--- src/rtl/fifo_sync_if.sv ---
// fifo_sync_if: producer/consumer handshake bundle for fifo_sync
// Carries almost_full/almost_empty only when FIFO_ALMOST_FLAGS_EN is defined
interface fifo_sync_if #(
    parameter int PTR_WIDTH = 8,
    parameter int DATA_WIDTH = 1
);
    logic                  wr_en;
    logic [DATA_WIDTH-1:0] data_wr;
    logic                  rd_en;
    logic [DATA_WIDTH-1:0] data_rd;
    logic                  full;
    logic                  empty;
    logic [PTR_WIDTH:0]    count;
    logic                  oflow;
    logic                  uflow;
`ifdef FIFO_ALMOST_FLAGS_EN
    logic                  almost_full;
    logic                  almost_empty;
`endif

    modport master (
        output wr_en, data_wr, rd_en,
        input  data_rd, full, empty, count, oflow, uflow
`ifdef FIFO_ALMOST_FLAGS_EN
        , input almost_full, almost_empty
`endif
    );

    modport slave (
        input  wr_en, data_wr, rd_en,
        output data_rd, full, empty, count, oflow, uflow
`ifdef FIFO_ALMOST_FLAGS_EN
        , output almost_full, almost_empty
`endif
    );
endinterface

--- src/rtl/fifo_sync.sv ---
// fifo_sync: single-clock FIFO with registered status, occupancy and overflow/underflow pulses
// Define FIFO_ALMOST_FLAGS_EN to add almost_full/almost_empty (thresholds AF_LEVEL/AE_LEVEL)
module fifo_sync #(
    parameter int PTR_WIDTH = 8,
    parameter int DATA_WIDTH = 1
`ifdef FIFO_ALMOST_FLAGS_EN
    , parameter int AF_LEVEL = 2**PTR_WIDTH-4,
    parameter int AE_LEVEL = 4
`endif
) (
    input  logic       aclk,
    input  logic       areset,
    fifo_sync_if.slave bus
);
    localparam int DEPTH = 2**PTR_WIDTH;
    localparam int CW = PTR_WIDTH+1;

    logic [DATA_WIDTH-1:0] mem [DEPTH];
    logic [PTR_WIDTH:0]    wr_ptr, rd_ptr, wr_nxt, rd_nxt, count_nxt;
    logic                  wr_ok, rd_ok;

    // A full FIFO still takes a write when a read frees a slot on the same edge
    always_comb begin
        rd_ok = bus.rd_en && !bus.empty;
        wr_ok = bus.wr_en && (!bus.full || rd_ok);
        wr_nxt = wr_ptr + CW'(wr_ok);
        rd_nxt = rd_ptr + CW'(rd_ok);
        count_nxt = bus.count + CW'(wr_ok) - CW'(rd_ok);
    end

    // Storage is never cleared; only accepted writes land in it
    always_ff @(posedge aclk)
        if (!areset && wr_ok) mem[wr_ptr[PTR_WIDTH-1:0]] <= bus.data_wr;

    // Pointers, status flags, read data and error pulses
    always_ff @(posedge aclk) begin
        if (areset) begin
            wr_ptr    <= '0;
            rd_ptr    <= '0;
            bus.count <= '0;
            bus.empty <= 1'b1;
            bus.full  <= 1'b0;
            bus.data_rd <= '0;
            bus.oflow <= 1'b0;
            bus.uflow <= 1'b0;
        end else begin
            wr_ptr    <= wr_nxt;
            rd_ptr    <= rd_nxt;
            bus.count <= count_nxt;
            bus.empty <= wr_nxt == rd_nxt;
            bus.full  <= (wr_nxt[PTR_WIDTH] != rd_nxt[PTR_WIDTH]) &&
                         (wr_nxt[PTR_WIDTH-1:0] == rd_nxt[PTR_WIDTH-1:0]);
            bus.data_rd <= rd_ok ? mem[rd_ptr[PTR_WIDTH-1:0]] : bus.data_rd;
            bus.oflow <= bus.wr_en && !wr_ok;
            bus.uflow <= bus.rd_en && bus.empty;
        end
    end

`ifdef FIFO_ALMOST_FLAGS_EN
    // Threshold flags track the post-edge occupancy, same timing as count
    always_ff @(posedge aclk) begin
        if (areset) begin
            bus.almost_full  <= 1'b0;
            bus.almost_empty <= 1'b1;
        end else begin
            bus.almost_full  <= count_nxt >= CW'(AF_LEVEL);
            bus.almost_empty <= count_nxt <= CW'(AE_LEVEL);
        end
    end
`endif
endmodule

--- src/flat_wrapper.sv ---
// flat-port wrapper written by rule: the top's interface ports become plain ports
module fifo_sync_flat 
#(
    parameter int PTR_WIDTH = 8,
    parameter int DATA_WIDTH = 1

)
  (aclk, areset, bus_wr_en, bus_data_wr, bus_rd_en, bus_data_rd, bus_full, bus_empty, bus_count, bus_oflow, bus_uflow);
  fifo_sync_if #(.PTR_WIDTH(PTR_WIDTH), .DATA_WIDTH(DATA_WIDTH)) bus_i ();
  input  logic aclk;
  input  logic areset;
  input wire logic [$bits(bus_i.wr_en)-1:0] bus_wr_en;
  input wire logic [$bits(bus_i.data_wr)-1:0] bus_data_wr;
  input wire logic [$bits(bus_i.rd_en)-1:0] bus_rd_en;
  output wire logic [$bits(bus_i.data_rd)-1:0] bus_data_rd;
  output wire logic [$bits(bus_i.full)-1:0] bus_full;
  output wire logic [$bits(bus_i.empty)-1:0] bus_empty;
  output wire logic [$bits(bus_i.count)-1:0] bus_count;
  output wire logic [$bits(bus_i.oflow)-1:0] bus_oflow;
  output wire logic [$bits(bus_i.uflow)-1:0] bus_uflow;
  assign bus_i.wr_en = bus_wr_en;
  assign bus_i.data_wr = bus_data_wr;
  assign bus_i.rd_en = bus_rd_en;
  assign bus_data_rd = bus_i.data_rd;
  assign bus_full = bus_i.full;
  assign bus_empty = bus_i.empty;
  assign bus_count = bus_i.count;
  assign bus_oflow = bus_i.oflow;
  assign bus_uflow = bus_i.uflow;
  fifo_sync #(.PTR_WIDTH(PTR_WIDTH), .DATA_WIDTH(DATA_WIDTH)) u_core (.aclk(aclk), .areset(areset), .bus(bus_i));
endmodule
--- config.mk ---
export PLATFORM = asap7
export DESIGN_NAME = fifo_sync_flat
export DESIGN_NICKNAME = d
export VERILOG_FILES = /design/src/rtl/fifo_sync_if.sv /design/src/rtl/fifo_sync.sv /design/src/flat_wrapper.sv
export SDC_FILE = /design/constraint.sdc
export NUM_CORES = 1
export LEC_CHECK = 0
export BUFFER_PORTS_ARGS = -buffer_cell BUFx2_ASAP7_75t_R
export CORE_MARGIN = 3
export CORE_UTILIZATION = 59
export CORNER = BC
export CTS_BUF_LIST = BUFx2_ASAP7_75t_R
export CTS_CLUSTER_SIZE = 16
export DETAILED_ROUTE_END_ITERATION = 7
export GPL_TIMING_DRIVEN = 0
export PLACE_DENSITY = 0.78
export SKIP_CTS_REPAIR_TIMING = 1
export SLEW_MARGIN = 10
export SYNTH_ARGS = -nofsm -noshare
export SYNTH_HDL_FRONTEND = slang
export SYNTH_SLANG_ARGS = --single-unit
--- constraint.sdc ---
# times in ps, capacitances in fF
create_clock -name aclk -period 690 [get_ports aclk]
set_input_delay 138 -clock aclk [delete_from_list [all_inputs] [get_ports aclk]]
set_output_delay 138 -clock aclk [all_outputs]
set_load 1 [all_outputs]
==> impl_metrics.py <==
metrics = {
    "sta": {
        "tightestPinTransition_ps": 90.93,
        "hold_viol": 0,
        "timing.final.crit_share": 0.5326,
        "max_freq_ghz": 2.721,
        "grt_setup_unrepaired": "false",
        "worst_slack_ps": 322.5,
        "setup_violations": 0,
        "fin_crit_ps": 367.5,
        "clock_skew_ps": 6.605,
        "timing.setup.tns_ps": 0,
        "slew_viol_final": 0,
        "max-slew-margin-rel": 0.7158,
    },
    "grt": {
        "grt_pass1_vias": 15510,
        "grt_max_degree": 13,
        "grt_pass1_wl_microns": 9301,
        "grt_overflow": 0,
        "gr-usage-all-layers": 0.1128,
    },
    "worst_setup_path": {
        "ff2ff_setup_slack_ps": 347,
        "crit_type": "primary input to register",
        "reg2reg_from": "u_core.bus.full",
        "crit_fanout": 10,
        "cp.arrival_ps": 435,
        "required_ps": 758,
        "cp-end-kind": "register",
        "start_kind": "primary input",
        "crit_start": "bus_rd_en",
    },
    "drt": {
        "vias_per_cell": 8.578,
        "post_drt_wl_per_cell_microns": 3.122,
        "drc": 0,
        "dr.pass1.iters": 7,
        "vias": 18090,
        "wl_microns": 6584,
        "ant_nets": 0,
        "drt-initial-drc-count": 476,
    },
    "final_layout": {
        "nNetsFinal": 1940,
        "drive_above_1_share": 0.3684,
        "design_area_sq_um": 244.4,
        "area_growth_pct": 4.886,
        "multiInputGateArea_sq_um": 131.8,
        "num_antenna_cells": 0,
        "seq_area_sq_um": 83.98,
        "fillCellCount": 2078,
    },
    "floorplan": {
        "die_h_microns": 25.87,
        "die_w_microns": 25.87,
        "die-area_sq_um": 669.5,
        "coreArea_sq_um": 385.3,
        "start_util": 0.6049,
        "rows": 72,
        "pin_count": 19,
    },
    "synthesis": {
        "post_synth.cell_area_avg_sq_um": 0.1250,
        "dominantRegCellSynth": "DFFHQNx1",
        "synth_top_area_share": 0.3604,
        "synth-seq-area-share": 0.3604,
        "synth_seq_cells": 288,
        "netlist_area_sq_um": 233.0,
        "yosysTopAreaCell": "DFFHQNx1",
        "synth_area_leaders": "DFFHQNx1 36%, AND3x1 9.4%, OR2x2 8.4%",
        "synth_nets": 1871,
        "yosys_warnings": 1,
        "synth_cells": 1865,
        "ys_async_sr_fraction": 0,
        "yosysUniqueCellTypes": 36,
    },
    "clock_tree": {
        "clock_path_buffers": 3,
        "cts.sinks": 288,
        "htree_num_levels": 2,
        "clk_pin_slew_worst_paths_ps": 17,
        "cts_tree": "built",
        "numCtsBuffers": 51,
        "clkLatencyLatePin_ps": 80,
        "root_buffer": "BUFx2",
    },
    "placed_design": {
        "io_buffers": 16,
        "place_area_sq_um": 238.4,
        "hpwl_microns": 4458,
        "gp_congestion": 0.6447,
        "post-place-ws_ps": 243.8,
    },
    "pwr": {
        "vdd_ir_drop_max_v": 0.001650,
        "p_leak_nw": 177.2,
        "p_total_mw": 1.349,
        "powerDensity_nw_per_um2": 5521,
    },
    "run": {
        "maxCapViolCount": 0,
    },
    "min_path": {
        "min_from": "u_core.mem[175]",
        "min_path_type": "register to register",
    },
    "run_status": {
        "status": "finished, final reports clean",
    },
}
==> cell families after synthesis <==
family	synth area share
AOI/OAI and AO/OA	0.2439
xor gates and xnor gates	0.02365
adders and majority gates	0.0008759
buffers and inverters	0.07426
DFF	0.3604
and+or+nand+nor	0.2969
==> worst paths after layout <==
path                              end  cells past startpoint
hold / removal        u_core.mem[175]                      2
setup reg to reg  u_core.bus.count[8]                     12
setup / recovery  u_core.bus.count[8]                     13
hold reg to reg       u_core.mem[175]                      2
==> critical path: stages <==
cell	delay (ps)
BUFx2	14
AO21x1	23
AND2x2	26
BUFx2	26
BUFx2	29
AND2x2	23
FAx1	25
AO21x1	22
AND5x1	36
AND3x1	19
AO21x1	13
XNOR2x2	20
AND2x2	14
==> per-layer routing <==
layer  up-vias  GRT usage  wire length [microns]
M7           -   0.001832                     13
M6           8          0                      9
M5          19    0.02618                    217
M4         205    0.04181                   1109
M3        1650     0.2279                   3133
M2        9728     0.2501                   2101
M1        6481          -                      -
==> flip-flops by register name (all words and copies together), names as in the netlist <==
signal              count
u_core.bus.empty        1
u_core.bus.oflow        1
u_core.mem            256
u_core.bus.count        9
u_core.bus.full         1
u_core.rd_ptr           9
u_core.bus.data_rd      1
u_core.wr_ptr           9
u_core.bus.uflow        1
==> cell type report <==
class                   count  share of cell area
multi-input cells        1308              0.5390
well taps                 144             0.01718
flip-flops and latches    288              0.3436
clock buffers              75             0.02237
inverters                  92             0.01664
plain buffers             177             0.05416
clock inverters             9            0.002267
repair buffers             16            0.004772
==> through the flow <==
step | instances | hold WS (ps) | utilization
CTS | 2109 | 44.02 | 0.6345
global placement | 2025 | 43.95 | 0.6188
detailed placement | 2025 | 43.78 | 0.6188
global route | 2109 | 44.80 | 0.6345
finish | 2109 | 44.01 | 0.6345
floorplan | 1865 | 42.94 | -
==> layout by cell type (no fill, tap or decap), drive strengths merged, types with 8 or more instances in the layout <==
master  instances
AND2           73
AND3          250
AND4           10
AO21          112
AO221          28
AOI21         161
AOI211          9
BUF           268
DFFHQN        288
INV           101
NAND2         116
NOR2           75
OA21           38
OA211          57
OA221          15
OAI21          58
OR2           223
OR3            20
OR4             8
XNOR2          32
==> cell usage after synthesis, types with 6 or more instances <==
master and count:
AND2x2 73, NOR2x1 75, NAND2x1 116, AOI211x1 9, XNOR2x2 28, AND3x1 250
OR2x2 223, INVx1 90, AO221x1 28, AOI21x1 161, OA211x2 57, OR5x1 6
BUFx2 162, AO21x1 112, OR3x1 20, BUFx3 13, OR4x1 8, OA221x2 15
OAI21x1 58, DFFHQNx1 288, OA21x2 38, AND4x1 10
==> where the power goes <==
group | switching, mW | leakage, nW | internal [mW] | total (mW)
clock | 0.242 | 3.59 | 0.145 | 0.387
combinational | 0.150 | 135 | 0.150 | 0.300
sequential | 0.0125 | 39.0 | 0.650 | 0.662
total | 0.405 | 177 | 0.945 | 1.35
Note: power is estimated with default switching activity, not from simulation.
